`config.mk`:
```
export PLATFORM = ihp-sg13g2
export DESIGN_NAME = code_gen
export DESIGN_NICKNAME = d
export VERILOG_FILES = /design/src/rtl/code_gen.sv
export SDC_FILE = /design/constraint.sdc
export NUM_CORES = 1
export LEC_CHECK = 0
export BUFFER_PORTS_ARGS = -buffer_cell sg13g2_buf_2
export CAP_MARGIN = 10
export CORE_AREA = 20 20 133 136
export CTS_CLUSTER_SIZE = 5
export DETAILED_ROUTE_END_ITERATION = 6
export DIE_AREA = 0 0 153 156
export MAX_ROUTING_LAYER = Metal4
export PLACE_DENSITY = 0.68
export SYNTH_ARGS = -nofsm -noshare
export SYNTH_HDL_FRONTEND = slang
export SYNTH_SLANG_ARGS = --single-unit
```
`constraint.sdc`:
```
create_clock -name clk -period 1.45 [get_ports clk]
set_input_delay 0.0725 -clock clk [delete_from_list [all_inputs] [get_ports clk]]
set_output_delay 0.0725 -clock clk [all_outputs]
set_load 0.02 [all_outputs]
```
`src/rtl/code_gen.sv`:
```
// GPS C/A replica code generator: G1/G2 Gold code, half-chip counter, E/P/L taps, epoch dump and code slew.
// Latency: outputs registered one clk after the strobe; no backpressure (strobe driven, always ready).
// Optional CODE_GEN_PHASE_LATCH_EN: code_phase updates only on tic_enable instead of tracking the counter.
module code_gen #(
    parameter int HALF_CHIPS = 2046
) (
    input  logic        clk,
    input  logic        rstn,
    input  logic        tic_enable,
    input  logic        hc_enable,
    input  logic        prn_key_enable,
    input  logic [9:0]  prn_key,
    input  logic [10:0] code_slew,
    input  logic        slew_enable,
    output logic        dump_enable,
    output logic [10:0] code_phase,
    output logic        fc_enable,
    output logic        early,
    output logic        prompt,
    output logic        late
);
    localparam logic [10:0] LAST_HC  = 11'(HALF_CHIPS - 1);
    localparam logic [10:0] MAX_SLEW = 11'(HALF_CHIPS);

    logic [9:0]  g1;
    logic [9:0]  g2;
    logic [9:0]  key;
    logic [10:0] hc_cnt;
    logic [10:0] slew_pend;
    logic        slew_pend_vld;
    logic [10:0] hold_cnt;

    logic        chip;
    logic        hc_run;
    logic        wrap;
    logic        chip_step;
    logic [10:0] slew_clamped;

    always_comb begin
        chip         = g1[0] ^ g2[0];
        hc_run       = hc_enable && (hold_cnt == 11'd0);
        wrap         = hc_run && (hc_cnt == LAST_HC);
        chip_step    = hc_run && hc_cnt[0];
        slew_clamped = (code_slew > MAX_SLEW) ? MAX_SLEW : code_slew;
    end

    always_ff @(posedge clk) begin
        if (rstn) begin
            g1            <= 10'h3FF;
            g2            <= 10'h000;
            key           <= 10'h000;
            hc_cnt        <= 11'd0;
            slew_pend     <= 11'd0;
            slew_pend_vld <= 1'b0;
            hold_cnt      <= 11'd0;
            dump_enable   <= 1'b0;
            fc_enable     <= 1'b0;
            early         <= 1'b0;
            prompt        <= 1'b0;
            late          <= 1'b0;
        end else if (prn_key_enable) begin
            key           <= prn_key;
            g2            <= prn_key;
            g1            <= 10'h3FF;
            hc_cnt        <= 11'd0;
            slew_pend_vld <= 1'b0;
            hold_cnt      <= 11'd0;
            dump_enable   <= 1'b0;
            fc_enable     <= 1'b0;
        end else begin
            dump_enable <= wrap;
            fc_enable   <= chip_step;

            // Held half-chips are swallowed entirely: nothing but the hold count moves.
            if (hc_enable && (hold_cnt != 11'd0))
                hold_cnt <= hold_cnt - 11'd1;

            if (hc_run) begin
                early  <= chip;
                prompt <= early;
                late   <= prompt;
            end

            if (wrap) begin
                hc_cnt <= 11'd0;
                g1     <= 10'h3FF;
                g2     <= key;
            end else if (hc_run) begin
                hc_cnt <= hc_cnt + 11'd1;
                if (hc_cnt[0]) begin
                    g1 <= {g1[7] ^ g1[0], g1[9:1]};
                    g2 <= {g2[8] ^ g2[7] ^ g2[4] ^ g2[2] ^ g2[1] ^ g2[0], g2[9:1]};
                end
            end

            // The dump consumes the old pending slew before a coincident request becomes the new one.
            if (wrap && slew_pend_vld)
                hold_cnt <= slew_pend;

            if (slew_enable) begin
                slew_pend_vld <= 1'b1;
                slew_pend     <= slew_clamped;
            end else if (wrap) begin
                slew_pend_vld <= 1'b0;
            end
        end
    end

`ifdef CODE_GEN_PHASE_LATCH_EN
    logic [10:0] phase_q;

    always_ff @(posedge clk) begin
        if (rstn)
            phase_q <= 11'd0;
        else if (tic_enable)
            phase_q <= hc_cnt;
    end

    assign code_phase = phase_q;
`else
    logic tic_unused;

    assign tic_unused = tic_enable;
    assign code_phase = hc_cnt;
`endif

endmodule

```
`ihp-sg13g2_excerpts/config.mk`:
```
# From ihp-sg13g2/config.mk (excerpt)
# A value set with ?= is a default, which the design's own settings replace.
export DONT_USE_CELLS += \
sg13g2_lgcp_1 \
sg13g2_sighold \
sg13g2_slgcp_1 \
sg13g2_dfrbp_2
export CORE_MARGIN ?= 17.5
export PLACE_DENSITY ?= 0.65
export MIN_ROUTING_LAYER    ?= Metal2
export MAX_ROUTING_LAYER    ?= Metal5
```
`ihp-sg13g2_excerpts/tech.lef`:
```
# From ihp-sg13g2/lef/sg13g2_tech.lef (excerpt)
LAYER Metal1
  TYPE ROUTING ;
  DIRECTION HORIZONTAL ;
  PITCH 0.42 ;
  WIDTH 0.16 ;
END Metal1
LAYER Metal2
  TYPE ROUTING ;
  DIRECTION VERTICAL ;
  PITCH 0.48 ;
  WIDTH 0.20 ;
END Metal2
LAYER Metal3
  TYPE ROUTING ;
  DIRECTION HORIZONTAL ;
  PITCH 0.42 ;
  WIDTH 0.20 ;
END Metal3
LAYER Metal4
  TYPE ROUTING ;
  DIRECTION VERTICAL ;
  PITCH 0.48 ;
  WIDTH 0.20 ;
END Metal4
LAYER Metal5
  TYPE ROUTING ;
  DIRECTION HORIZONTAL ;
  PITCH 0.42 ;
  WIDTH 0.20 ;
END Metal5
# From ihp-sg13g2/lef/sg13g2_stdcell.lef (excerpt)
SITE CoreSite
  CLASS CORE ;
  SIZE 0.48 BY 3.78 ;
END CoreSite
```
`ihp-sg13g2_excerpts/setRC.tcl`:
```
# From ihp-sg13g2/setRC.tcl (excerpt)
# kohm/um and pF/um, for estimates until the routed wires are extracted.
set_layer_rc -layer Metal2 -resistance 2.53519E-03 -capacitance 1.69121E-04
set_layer_rc -layer Metal3 -resistance 1.54329E-03 -capacitance 1.82832E-04
set_layer_rc -layer Metal4 -resistance 6.31424E-04 -capacitance 1.66454E-04
set_layer_rc -layer Metal5 -resistance 6.84051E-04 -capacitance 8.57431E-05
set_wire_rc -signal -resistance 2.07259E-03 -capacitance 1.73072E-04
set_wire_rc -clock -resistance 2.48603E-03 -capacitance 1.44812E-04
```
`ihp-sg13g2_excerpts/cells.lib`:
```
/* An excerpt, not the whole library; the values are those that the flow read. Cells: for some kinds
   of gate, the type with the most instances after synthesis (run 1). It also covers part of the
   worst setup path after synthesis (run 1). Delay tables are given for some arcs of that path, cut
   to the rows and columns near its slews and loads. Other cells, attributes and tables are omitted.
   */
/* ihp-sg13g2/lib/sg13g2_stdcell_typ_1p20V_25C.lib */
library (sg13g2_stdcell_typ_1p20V_25C) {
  delay_model : table_lookup;
  capacitive_load_unit (1,pf);
  leakage_power_unit : "1pW";
  time_unit : "1ns";
  voltage_unit : "1V";
  input_threshold_pct_fall : 50;
  input_threshold_pct_rise : 50;
  nom_temperature : 25;
  nom_voltage : 1.2;
  output_threshold_pct_fall : 50;
  output_threshold_pct_rise : 50;
  slew_lower_threshold_pct_fall : 20;
  slew_lower_threshold_pct_rise : 20;
  slew_upper_threshold_pct_fall : 80;
  slew_upper_threshold_pct_rise : 80;
  operating_conditions (sg13g2_stdcell_typ_1p20V_25C) {
    process : 1;
    temperature : 25;
    voltage : 1.2;
  }
  lu_table_template (TIMING_DELAY_7x7ds1) {
    variable_1 : input_net_transition;
    variable_2 : total_output_net_capacitance;
  }
  cell (sg13g2_a21oi_1) {
    area : 9.072;
    cell_leakage_power : 114.477;
    pin (Y) {
      direction : "output";
      function : "!((A1*A2)+B1)";
      timing () {
        related_pin : "A2";
        timing_sense : negative_unate;
        timing_type : combinational;
        cell_fall (TIMING_DELAY_7x7ds1) {
          index_1 ("0.0186, 0.0966");
          index_2 ("0.001, 0.0234");
          values ( \
            "0.0437264, 0.138243", \
            "0.0725252, 0.175583" \
          );
        }
      }
    }
    pin (A1) {
      direction : "input";
      capacitance : 0.00301392;
    }
    pin (A2) {
      direction : "input";
      capacitance : 0.00304949;
    }
    pin (B1) {
      direction : "input";
      capacitance : 0.00287829;
    }
  }
  cell (sg13g2_buf_2) {
    area : 9.072;
    pin (X) {
      direction : "output";
      function : "A";
      timing () {
        related_pin : "A";
        timing_sense : positive_unate;
        timing_type : combinational;
        cell_rise (TIMING_DELAY_7x7ds1) {
          index_1 ("0.0966, 0.174, 0.3294");
          index_2 ("0.001, 0.0468");
          values ( \
            "0.0935084, 0.164723", \
            "0.117733, 0.190429", \
            "0.152792, 0.229717" \
          );
        }
      }
    }
    pin (A) {
      direction : "input";
      capacitance : 0.00261926;
    }
  }
  cell (sg13g2_dfrbpq_1) {
    area : 48.9888;
    cell_leakage_power : 510.516;
    pin (Q) {
      direction : "output";
      function : "IQ";
      timing () {
        related_pin : "CLK";
        timing_sense : non_unate;
        timing_type : rising_edge;
        cell_rise (TIMING_DELAY_7x7ds1) {
          index_1 ("0.0186, 0.0966");
          index_2 ("0.0234, 0.039, 0.0648");
          values ( \
            "0.221556, 0.264872, 0.336742", \
            "0.259702, 0.303134, 0.374646" \
          );
        }
      }
    }
    pin (CLK) {
      direction : "input";
      capacitance : 0.00276968;
    }
    pin (D) {
      direction : "input";
      capacitance : 0.00141962;
    }
    pin (RESET_B) {
      direction : "input";
      capacitance : 0.00508666;
    }
    ff (IQ,IQN) {
      clear : "RESET_B'";
      clocked_on : "CLK";
      next_state : "D";
    }
  }
  cell (sg13g2_nand2_1) {
    area : 7.2576;
    cell_leakage_power : 81.2456;
    pin (Y) {
      direction : "output";
      function : "!(A*B)";
    }
    pin (A) {
      direction : "input";
      capacitance : 0.00288593;
    }
    pin (B) {
      direction : "input";
      capacitance : 0.00297812;
    }
  }
  cell (sg13g2_nand4_1) {
    area : 10.8864;
    pin (Y) {
      direction : "output";
      function : "!(A*B*C*D)";
      timing () {
        related_pin : "B";
        timing_sense : negative_unate;
        timing_type : combinational;
        cell_fall (TIMING_DELAY_7x7ds1) {
          index_1 ("0.0966, 0.174, 0.3294");
          index_2 ("0.001, 0.0234, 0.039");
          values ( \
            "0.0971045, 0.281225, 0.404159", \
            "0.115536, 0.311595, 0.435433", \
            "0.142168, 0.366828, 0.495835" \
          );
        }
      }
    }
    pin (A) {
      direction : "input";
      capacitance : 0.00287103;
    }
    pin (B) {
      direction : "input";
      capacitance : 0.00301034;
    }
    pin (C) {
      direction : "input";
      capacitance : 0.00302907;
    }
    pin (D) {
      direction : "input";
      capacitance : 0.00299934;
    }
  }
  cell (sg13g2_nor2_1) {
    area : 7.2576;
    cell_leakage_power : 82.9235;
    pin (Y) {
      direction : "output";
      function : "!(A+B)";
    }
    pin (A) {
      direction : "input";
      capacitance : 0.00304068;
    }
    pin (B) {
      direction : "input";
      capacitance : 0.00291906;
    }
  }
  cell (sg13g2_nor4_2) {
    area : 21.7728;
    pin (Y) {
      direction : "output";
      function : "!(A+B+C+D)";
      timing () {
        related_pin : "D";
        timing_sense : negative_unate;
        timing_type : combinational;
        cell_rise (TIMING_DELAY_7x7ds1) {
          index_1 ("0.0186, 0.0966");
          index_2 ("0.001, 0.0468, 0.078");
          values ( \
            "0.0622659, 0.339914, 0.524625", \
            "0.0865372, 0.365531, 0.550956" \
          );
        }
      }
    }
    pin (A) {
      direction : "input";
      capacitance : 0.00575888;
    }
    pin (B) {
      direction : "input";
      capacitance : 0.00571716;
    }
    pin (C) {
      direction : "input";
      capacitance : 0.00567206;
    }
    pin (D) {
      direction : "input";
      capacitance : 0.00553397;
    }
  }
  cell (sg13g2_o21ai_1) {
    area : 9.072;
    pin (Y) {
      direction : "output";
      function : "!((A1+A2)*B1)";
      timing () {
        related_pin : "A1";
        timing_sense : negative_unate;
        timing_type : combinational;
        cell_rise (TIMING_DELAY_7x7ds1) {
          index_1 ("0.0186, 0.0966");
          index_2 ("0.001, 0.0234");
          values ( \
            "0.0668415, 0.223627", \
            "0.0953483, 0.256032" \
          );
        }
      }
    }
    pin (A1) {
      direction : "input";
      capacitance : 0.00337155;
    }
    pin (A2) {
      direction : "input";
      capacitance : 0.0033406;
    }
    pin (B1) {
      direction : "input";
      capacitance : 0.00320963;
    }
  }
  cell (sg13g2_or4_1) {
    area : 14.5152;
    pin (X) {
      direction : "output";
      function : "(A+B+C+D)";
      timing () {
        related_pin : "B";
        timing_sense : positive_unate;
        timing_type : combinational;
        cell_fall (TIMING_DELAY_7x7ds1) {
          index_1 ("0.0966, 0.174");
          index_2 ("0.001, 0.0234");
          values ( \
            "0.207851, 0.294941", \
            "0.227657, 0.315357" \
          );
        }
      }
    }
    pin (A) {
      direction : "input";
      capacitance : 0.00258785;
    }
    pin (B) {
      direction : "input";
      capacitance : 0.00249715;
    }
    pin (C) {
      direction : "input";
      capacitance : 0.00246439;
    }
    pin (D) {
      direction : "input";
      capacitance : 0.00238229;
    }
  }
}
```
# Word-level counts from Yosys, hierarchy flattened
# Index checks and enable logic that the tools add are counted.
totals:
  word_cells: 50
  reg_bits: 69
  out_inout_bits: 16
classes:
  n_lt_le_gt_ge: 1
  n_addsub: 2
  reduce_logical: 17
  bitwise_logic: 8
  n_mux: 9
  n_eq_ne: 1
op_table:
  columns: ["op", "count"]
  rows:
  - ["$mux 10", 4]
  - ["$mux 11", 3]
  - ["$add 11x1->11 const B", 1]
  - ["$eq 11x11->1 const B", 1]
  - ["$gt 11x11->1 const B", 1]
  - ["$logic_not 11->1", 1]
  - ["$reduce_bool 11->1", 1]
  - ["$sub 11x1->11 const B", 1]
  - ["$reduce_and 2->1", 4]
  - ["$xor 1x1->1", 7]
  - ["$reduce_bool 3->1", 2]
  - ["$logic_and 1x1->1", 5]
  - ["$reduce_bool 2->1", 2]
  - ["$reduce_or 3->1", 1]
  - ["$mux 1", 2]
  - ["$reduce_or 2->1", 1]
  - ["$not 1->1", 1]

# Longest topological paths before layout
# Gate-level depths: netlist (run 1).
depth:
  depth_word: 9
  depth_mapped: 9
  ltp_nobuf: 6

# Worst setup path after synthesis (run 1)
# No wires, ideal clock.
synth_path:
  path_kind: "reg-to-reg"
  start: "register hc_cnt[4], in the netlist code_phase[4]"
  end: "register hold_cnt[9]"
  slack_ns: 0.067
  t_arrival_ns: 1.255
  path_buffers: 2
  required_time_ns: 1.322
  path_stages_with_launch: 8
  path_cell_list: "dfrbpq_1 > nand4_1 > or4_1 > buf_1 > nor4_2 > buf_2 > a21oi_1 > o21ai_1"
synth_between:
  elab_chain_cells: 4
synth_rtl:
  columns: ["item", "line", "source"]
  rows:
  - ["start: declaration", "28", "logic [10:0] hc_cnt;"]
  - ["start signal: assignment", "89", "hc_cnt <= hc_cnt + 11'd1;"]
  - ["$eq 11x11->1 (*)", "42", "wrap = hc_run && (hc_cnt == LAST_HC);"]
  - ["$logic_and 1x1->1 (*)", "42", null]
  - ["$logic_and 1x1->1 (*)", "97", "if (wrap && slew_pend_vld)"]
  - ["$mux 11 / $reduce_bool 2->1 (equally long branches)", null, null]
  - ["end signal: assignment", "76", "hold_cnt <= hold_cnt - 11'd1;"]
  - ["end signal: assignment", "98", "hold_cnt <= slew_pend;"]
  - ["end: declaration", "31", "logic [10:0] hold_cnt;"]
# Mark *: on every way between the ends. The rest lies on a longest branch, timed or not.
# A chain may end at the register's enable or synchronous reset.

# Worst setup path after layout (run 1)
layout_path:
  start: "register hc_cnt[6], in the netlist code_phase[6]"
  end: "register g2[8]"
layout_between:
  elab_chain_cells: 4
layout_rtl:
  columns: ["item", "line", "source"]
  rows:
  - ["$eq 11x11->1 (*)", "42", null]
  - ["$logic_and 1x1->1 (*)", "42", null]
  - ["$reduce_bool 3->1 (no line) / $mux 10 (equally long branches)", null, null]
  - ["$reduce_and 2->1 (no line) / $mux 10 (equally long branches)", null, null]
  - ["end signal: assignment", "63", "g2 <= prn_key;"]
  - ["end signal: assignment", "87", "g2 <= key;"]
  - ["end signal: assignment", "92", "g2 <= {g2[8] ^ g2[7] ^ g2[4] ^ g2[2] ^ g2[1] ^ g2[0], g2[9:1]};"]
  - ["end: declaration", "26", "logic [9:0] g2;"]
# Marks and branches as above.

# The excerpt's cells in the synthesized netlist (run 1)
synth_cells_by_type:
  columns: ["cell", "count", "total_area_um2"]
  rows:
  - ["dfrbpq_1", 69, 3380.2]
  - ["a21oi_1", 56, 508.0]
  - ["nor2_1", 49, 355.6]
  - ["nand2_1", 46, 333.8]
  - ["o21ai_1", 30, 272.2]
  - ["nand4_1", 4, 43.5]
  - ["buf_2", 3, 27.2]
  - ["nor4_2", 2, 43.5]
  - ["or4_1", 1, 14.5]
  - ["types not in the excerpt (20)", 120, 1193.8]
  - ["total", 380, 6172.6]

# Slew, load and delay along the worst setup path after synthesis (run 1)
# No wires, ideal clock.
synth_launch:
  path_kind: "reg-to-reg"
  launch_clk_at_ns: 0.0000
synth_path_arcs:
  columns: ["cell", "pins", "edges", "in_slew_ns", "load_pF", "arc_delay_ns"]
  rows:
  - ["dfrbpq_1", "CLK->Q", "rise->rise", 0.0000, 0.0351, 0.2450]
  - ["nand4_1", "B->Y", "rise->fall", 0.1501, 0.0076, 0.1662]
  - ["or4_1", "B->X", "fall->fall", 0.1372, 0.0022, 0.2231]
  - ["buf_1", "A->X", "fall->fall", 0.0402, 0.0177, 0.1032]
  - ["nor4_2", "D->Y", "fall->rise", 0.0634, 0.0188, 0.1845]
  - ["buf_2", "A->X", "rise->rise", 0.2264, 0.0306, 0.1775]
  - ["a21oi_1", "A2->Y", "rise->fall", 0.0776, 0.0033, 0.0758]
  - ["o21ai_1", "A1->Y", "fall->rise", 0.0459, 0.0014, 0.0797]
synth_path_end:
  t_arrival_ns: 1.2549
  required_time_ns: 1.3219
  slack_ns: 0.0670

==> results.toml, run 1 <==
[setup_path]
crit_buf_inv = 2
worst-endpoint-arrival_ns = 1.55
crit_type = "reg2reg"
path_cells = "nand4_1, or4_1, buf_2, buf_1, mux2_1, o21ai_1, a21oi_1"
cp-start-kind = "register"
cp_top_family = "simple AND/OR/NAND/NOR gates"
slowest_stage = "or4_1"
slowest_delay_ns = 0.26
crit_required_ns = 1.66
cp_max_fo = 7
end_kind = "register"

[final_layout]
fillers = 635
syn2layout_area_growth_pct = 30.31
antenna_cells = 0
ff_latch_area_um2 = 3380
fin_util_pct = 65.05
multi_input_area_um2 = 2533
final_nets = 576
drive_gt1_share_pct = 12.90
fin_area_um2 = 8043
final_cell_mix = "69 x dfrbpq_1, 69 x tiehi, 56 x a21oi_1"

[timing]
worst_pin_slew_ns = 0.1915
hold_violations = 0
period_minus_slack_ns = 1.335
drv_fanout = 1
fin_crit_sh_pct = 92.07
slew_violations = 0
worst_slack_ns = 0.1150
fmax_ghz = 0.7491
max_slew_margin_pct = 92.36
setup_viol = 0
finalClockSkew_ns = 0.002909
tns_ns = 0

[routing]
routedWlPerCell_um = 18.56
routed_wl_mm = 10.36
num_vias = 2847
ant_nets = 0
first_iter_violations = 148
firstDrtPassIters = 4
drc = 0
via_per_inst = 5.102

[clock_tree]
cts_root_buffer = "buf_4"
clk_pin_slew_worst_paths_ns = 0.03
cts_buffer_depth = 2
numCtsBuffers = 17
cts_htree_levels = 4
cts_tree = "done"
clock-sinks = 69
insertion_delay_ns = 0.33

[placement]
post-place-ws_ns = 0.1032
gp_congestion = 0.6173
dp_hpwl_mm = 7.910
place_area_um2 = 7163
port_buffers = 41

[status]
failed_checks = "max-fanout violations"
status = "complete, but fails checks"

[die]
die-area_um2 = 23870
nWellTaps = 0
die_w_um = 153
ios = 43
core.rowCount = 29
die_y_um = 156
core_um2 = 12370
start_util_pct = 49.92

[logic_synthesis]
yosysUniqueCellTypes = 29
synth_seq_area_share_pct = 54.76
ys_ff_latch = 69
postSynthCellCount = 380
ys.warnings.count = 1
avgSynthCellArea_um2 = 16.24
syn-cell-area_um2 = 6173
synthFlopType = "dfrbpq_1"

[global_routing]
grt_use_total_pct = 8.676
grt_max_degree = 17
antenna_found_initial = 0
grt_pass1_wl_mm = 17.31
grt_overflow_total = 0
grt_pass1_vias = 3025

[power_and_ir_drop]
leakage_nw = 312.9
total_power_mw = 4.225
ir_drop_mv = 5.803
p_per_area_nw_per_um2 = 525.3

[hold_path]
min_path_type = "in2reg"

[job]
drv_cap = 0
-- routing by layer --
layer | global-route usage [%] | vias to the layer above | wire length (µm)
Metal1 | - | 1611 | -
Metal2 | 16.04 | 1210 | 5703
Metal3 | 9.652 | 26 | 4524
Metal4 | 0 | 0 | 129
Metal5 | - | - | 0
-- worst reg2reg max path, delay by kind of cell, from the launching register on --
kind	cells	stage delay, ns
and+or+nand+nor	2	0.44
buffers and inverters	2	0.26
DFF	1	0.21
AOI/OAI and AO/OA	2	0.16
muxes	1	0.15
-- cell type report --
type	instances	share of cell area (%)
clock buffers	17	4.873
clock inverters	11	0.7444
inverters	15	1.015
multi-input cells	270	31.49
flip-flops and latches	69	42.03
tie cells	69	6.226
repair buffers	107	13.63
-- stage by stage --
step,hold slack (ns),cells
after CTS,0.05374,557
after global placement,0.2543,505
final,0.06060,558
after floorplan,0.1781,448
after global routing,0.05742,558
after detailed placement,0.2569,505
-- registers in the layout, summed over array words and instances, names as in the netlist, 10 cells and up --
signal	count
hold_cnt	11
code_phase	11
g2	10
g1	10
key	10
slew_pend	11
-- kinds of logic (layout without fill, tap and decap cells) --
| family | Yosys count | count (layout) | synth area share [%] |
|---|---|---|---|
| flip-flops | 69 | 69 | 54.76 |
| buffers and inverters | 40 | 150 | 4.350 |
| other | 1 | 69 | 0.1176 |
| AND/OR/NAND/NOR | 156 | 156 | 21.49 |
| XOR/XNOR | 20 | 20 | 4.703 |
| multiplexers | 2 | 2 | 0.5879 |
| AO/OA/AOI/OAI | 92 | 92 | 13.99 |
-- where the power goes --
part           switching [mW]  total (mW)  internal [mW]
Combinational           0.122       0.231          0.109
Clock                   0.530        1.38          0.853
Sequential             0.0176        2.61           2.59
Total                   0.669        4.22           3.56
-- repair_timing --
action	in CTS	in global routing
hold buffers	24	0
resized for setup	0	6
setup buffers	0	1
endpoints found under the hold margin	33	0
setup endpoints to repair	0	8
-- synthesized netlist by cell type (5+ instances only) --
master,instances,area (µm²)
dfrbpq_1,69,3380
a21oi_1,56,508.0
nor2_1,49,355.6
nand2_1,46,333.8
o21ai_1,30,272.2
buf_1,22,159.7
inv_1,15,81.65
nand2b_1,11,99.79
xnor2_1,11,159.7
nor3_1,9,81.65
xor2_1,9,130.6
nor2b_1,8,72.58
nand3_1,7,63.50
or2_1,6,54.43
a221oi_1,5,72.58
-- path summary, 6_finish.rpt --
check	start	end	slack, ns	cells past startpoint
max	code_phase[6]$_SDFFE_PP0P_	g2[8]$_SDFFE_PP0P_	0.12	7
min	hc_enable	hold_cnt[8]$_SDFFE_PP0P_	0.06	4
max reg2reg	code_phase[6]$_SDFFE_PP0P_	g2[8]$_SDFFE_PP0P_	0.12	7
min reg2reg	slew_pend[3]$_SDFFE_PP0P_	slew_pend[3]$_SDFFE_PP0P_	0.30	2
(Power assumes the default switching activity.)
==> run 2: changes to the inputs <==
RECOVER_POWER = 25   (was unset)
==> run 2 against run 1 <==
Against the previous run: the flow still finishes with violations (max-fanout violations); clock skew about the same; register-to-register slack is essentially flat; count of clock-buffer cells in the layout stayed put; core utilization decreased by 0.26 points; wire length hardly changed; hold slack got worse by 0.00054 ns; sequential share of layout area increased by 0.17 points; sequential cell count did not move; largest power group unchanged; non-clock buffer count unchanged; die area unchanged; critical path type unchanged; global-route usage is the same.
==> results.toml, run 2 (synthesized netlist as in run 1, its figures left out) <==
[routing]
ant_nets = 0
via_per_inst = 5.104
routedWlPerCell_um = 18.57
drc = 0
routed_wl_mm = 10.36
first_iter_violations = 126
firstDrtPassIters = 4
num_vias = 2848

[setup_path]
cp-start-kind = "register"
cp_max_fo = 7
slowest_delay_ns = 0.26
worst-endpoint-arrival_ns = 1.55
crit_required_ns = 1.66
crit_type = "reg2reg"
path_cells = "nand4_1, or4_1, buf_2, buf_1, mux2_1, o21ai_1, a21oi_1"
slowest_stage = "or4_1"
cp_top_family = "simple AND/OR/NAND/NOR gates"
end_kind = "register"
crit_buf_inv = 2

[global_routing]
antenna_found_initial = 0
grt_max_degree = 17
grt_overflow_total = 0
grt_pass1_vias = 3025
grt_pass1_wl_mm = 17.31
grt_use_total_pct = 8.676

[final_layout]
fillers = 644
antenna_cells = 0
drive_gt1_share_pct = 9.677
final_nets = 576
fin_area_um2 = 8011
final_cell_mix = "69 x dfrbpq_1, 69 x tiehi, 56 x a21oi_1"
syn2layout_area_growth_pct = 29.78

[die]
die_w_um = 153
die_y_um = 156
die-area_um2 = 23870
start_util_pct = 49.92
core.rowCount = 29
core_um2 = 12370
ios = 43
nWellTaps = 0

[placement]
port_buffers = 41
place_area_um2 = 7163
dp_hpwl_mm = 7.910
gp_congestion = 0.6173

[clock_tree]
insertion_delay_ns = 0.33
cts_root_buffer = "buf_4"
clock-sinks = 69
clk_pin_slew_worst_paths_ns = 0.03
cts_tree = "done"
cts_htree_levels = 4
numCtsBuffers = 17
cts_buffer_depth = 2

[timing]
fmax_ghz = 0.7478
setup_viol = 0
hold_violations = 0
fin_crit_sh_pct = 92.22
drv_fanout = 1
worst_pin_slew_ns = 0.1935
finalClockSkew_ns = 0.003296
slew_violations = 0
period_minus_slack_ns = 1.337
max_slew_margin_pct = 92.28
hold_ws_ns = 0.06006

[job]
drv_cap = 0

[power_and_ir_drop]
leakage_nw = 312.5
p_per_area_nw_per_um2 = 527.2
ir_drop_mv = 5.803
total_power_mw = 4.223

[status]
failed_checks = "max-fanout violations"
status = "complete, but fails checks"

[hold_path]
min_path_type = "in2reg"
## run 2: changes by cell type in the layout (fill, tap and decap cells not counted)
cell and change:
buf_2 -18, buf_1 +18
## run 2: path summary, 6_finish.rpt
check / slack, ns / to / start / cells after the start
setup reg to reg: 0.11 / g2[8]$_SDFFE_PP0P_ / code_phase[6]$_SDFFE_PP0P_ / 7
hold reg to reg: 0.30 / slew_pend[3]$_SDFFE_PP0P_ / slew_pend[3]$_SDFFE_PP0P_ / 2
hold / removal: 0.06 / hold_cnt[8]$_SDFFE_PP0P_ / hc_enable / 4
setup / recovery: 0.11 / g2[8]$_SDFFE_PP0P_ / code_phase[6]$_SDFFE_PP0P_ / 7
## run 2: area by class of cell
class / count / area (µm²) / share of cell area [%]
timing repair buffer: 107 / 1063 / 13.27
multi-input combinational: 270 / 2533 / 31.62
tie: 69 / 500.8 / 6.251
clock inverter: 11 / 59.88 / 0.7475
inverter: 15 / 81.65 / 1.019
sequential: 69 / 3380 / 42.20
clock buffer: 17 / 391.9 / 4.892
## run 2: report_power, final
part	switching (mW)	total [mW]	internal (mW)
logic	0.122	0.229	0.107
registers	0.0176	2.61	2.59
clock network	0.530	1.38	0.853
total	0.669	4.22	3.55
## run 2: worst min-delay path: cells and delay by family
| kind | cells | cell delay [ns] |
|---|---|---|
| and+or+nand+nor | 2 | 0.13 |
| AOI/OAI and AO/OA | 1 | 0.06 |
| buffers and inverters | 1 | 0.09 |
## run 2: layer usage
metal,vias up,global-route usage (%),routed length [µm]
Metal5,-,-,0
Metal4,0,0,160
Metal3,26,9.652,4527
Metal2,1212,16.04,5672
Metal1,1610,-,-
## run 2: per-stage QoR
step           setup slack (ns)  setup TNS [ns]  utilization (%)  cells
4_1_cts                 0.08889               0            64.75    557
3_5_place_dp             0.1032               0            57.93    505
2_1_floorplan           0.06696               0                -    448
3_3_place_gp             0.1118               0            57.93    505
6_report                 0.1128               0            64.78    558
5_1_grt               -0.001813       -0.001813            64.78    558
## run 2: what timing repair did
item / in CTS / in global routing
hold endpoints to repair: 33 / 0
hold buffers: 24 / 0
gates resized for setup: 0 / 6
setup endpoints to repair: 0 / 8
setup buffers: 0 / 1
==> run 3: changes to the inputs <==
CTS_BUF_LIST = sg13g2_buf_8   (was unset)
==> run 3 against run 2 <==
Against the previous run: the flow still finishes with violations (max-fanout violations); maximum frequency decreased by 0.77%; power fell by 0.32%; core utilization is 3.1 points lower; sequential power about the same; sequential cell count unchanged; combinational power fell by 17%; global-route usage down 0.31 points; worst setup slack got worse by 0.010 ns; first-iteration DRC count fell by 17%; design area fell by 4.7%; largest cell class unchanged; largest power group unchanged.
==> results.toml, run 3 (synthesized netlist as in run 1, its figures left out) <==
[die]
core.rowCount = 29
die_y_um = 156
core_um2 = 12370
die-area_um2 = 23870
ios = 43
nWellTaps = 0
die_w_um = 153
start_util_pct = 49.92

[clock_tree]
cts_root_buffer = "buf_8"
clk_pin_slew_worst_paths_ns = 0.03
clock-sinks = 69
insertion_delay_ns = 0.22
cts_htree_levels = 4
cts_tree = "done"
cts_buffer_depth = 2
numCtsBuffers = 17

[placement]
gp_congestion = 0.6173
dp_hpwl_mm = 7.910
place_area_um2 = 7163
port_buffers = 41

[global_routing]
grt_max_degree = 17
grt_pass1_wl_mm = 16.74
grt_overflow_total = 0
antenna_found_initial = 0
grt_pass1_vias = 2940
grt_use_total_pct = 8.367

[timing]
period_minus_slack_ns = 1.348
slew_violations = 0
hold_violations = 0
setup_viol = 0
fmax_ghz = 0.7421
finalClockSkew_ns = 0.004115
worst_pin_slew_ns = 0.2038
tns_ns = 0
rsz0062_at_grt = "no"
max_slew_margin_pct = 91.87
drv_fanout = 1
fin_crit_sh_pct = 92.93

[routing]
ant_nets = 0
wl_metal3_mm = 4.459
routedWlPerCell_um = 18.80
wl_metal4_um = 21
drc = 0
first_iter_violations = 105
routed_wl_mm = 10.04
num_vias = 2725
metal2Wirelength_mm = 5.561
firstDrtPassIters = 4
via_per_inst = 5.103

[status]
status = "complete, but fails checks"
failed_checks = "max-fanout violations"

[final_layout]
final_cell_mix = "69 x dfrbpq_1, 69 x tiehi, 56 x a21oi_1"
multi_input_area_um2 = 2533
final_nets = 552
fillers = 681
syn2layout_area_growth_pct = 23.66
ff_latch_area_um2 = 3380
fin_area_um2 = 7633
drive_gt1_share_pct = 10.67
antenna_cells = 0

[setup_path]
cp_max_fo = 6
crit_required_ns = 1.54
slowest_delay_ns = 0.20
crit_type = "reg2reg"
cp-start-kind = "register"
cp_top_family = "simple AND/OR/NAND/NOR gates"
slowest_stage = "dfrbpq_1"
end_kind = "register"
crit_buf_inv = 1
cpMostUsedCell = "o21ai_1"
worst-endpoint-arrival_ns = 1.44
path_cells = "nor4_2, buf_1, nand4_1, and2_2, o21ai_1, nand3_1, o21ai_1"

[hold_path]
min_path_type = "in2reg"

[power_and_ir_drop]
p_per_area_nw_per_um2 = 551.5
ir_drop_mv = 5.773
leakage_nw = 325.7

[job]
drv_cap = 0
-- run 3: cell types whose count changed in the layout (fill, tap and decap cells not counted), sizes merged --
cell,delta
dlygate4sd3,-24
-- run 3: path summary, 6_finish.rpt --
check	slack, ns	cells past startpoint	start	end
worst max-delay path	0.10	7	hold_cnt[1]$_SDFFE_PP0P_	hold_cnt[9]$_SDFFE_PP0P_
worst min-delay path	0.03	3	code_slew[1]	slew_pend[1]$_SDFFE_PP0P_
worst max register to register	0.10	7	hold_cnt[1]$_SDFFE_PP0P_	hold_cnt[9]$_SDFFE_PP0P_
worst min register to register	0.30	2	slew_pend[3]$_SDFFE_PP0P_	slew_pend[3]$_SDFFE_PP0P_
-- run 3: worst reg2reg max path, stage by stage (launching register included) --
cell,delay [ns]
dfrbpq_1,0.20
nor4_2,0.17
buf_1,0.14
nand4_1,0.19
and2_2,0.18
o21ai_1,0.15
nand3_1,0.13
o21ai_1,0.06
-- run 3: power by group --
part           internal, mW  total, mW  switching (mW)
Sequential             2.60       2.61          0.0175
Combinational        0.0729      0.189           0.116
Clock                 0.874       1.41           0.532
Total                  3.54       4.21           0.666
-- run 3: area by class of cell --
| class | count | share of cell area (%) |
|---|---|---|
| clock buffer | 17 | 5.253 |
| clock inverter | 11 | 0.7844 |
| inverter | 15 | 1.070 |
| multi-input combinational | 270 | 33.18 |
| sequential | 69 | 44.28 |
| tie | 69 | 6.560 |
| timing repair buffer | 83 | 8.866 |
-- run 3: metal layers --
metal	vias up	part of all wire [%]	GRT usage [%]
Metal1	1561	-	-
Metal2	1153	55	14.80
Metal4	0	0.21	0
Metal3	11	44	9.811
Metal5	-	0	-
-- run 3: stage by stage --
| step | power, mW | hold WS (ns) | instances | util (%) | setup slack, ns |
|---|---|---|---|---|---|
| 2_1_floorplan | 2.756 | 0.1781 | 448 | - | 0.06696 |
| 3_3_place_gp | 2.821 | 0.2543 | 505 | 57.93 | 0.1118 |
| 3_5_place_dp | 2.826 | 0.2569 | 505 | 57.93 | 0.1032 |
| 4_1_cts | 4.236 | 0.02138 | 533 | 61.66 | 0.08782 |
| 5_1_grt | 4.348 | 0.01529 | 534 | 61.73 | 0.004870 |
| 6_report | 4.210 | 0.02622 | 534 | 61.73 | 0.1025 |
-- run 3: timing repair --
action	CTS	global route
setup buffers	0	1
hold buffers	0	0
setup endpoints to repair	0	11
endpoints found under the hold margin	0	0
resized for setup	0	7
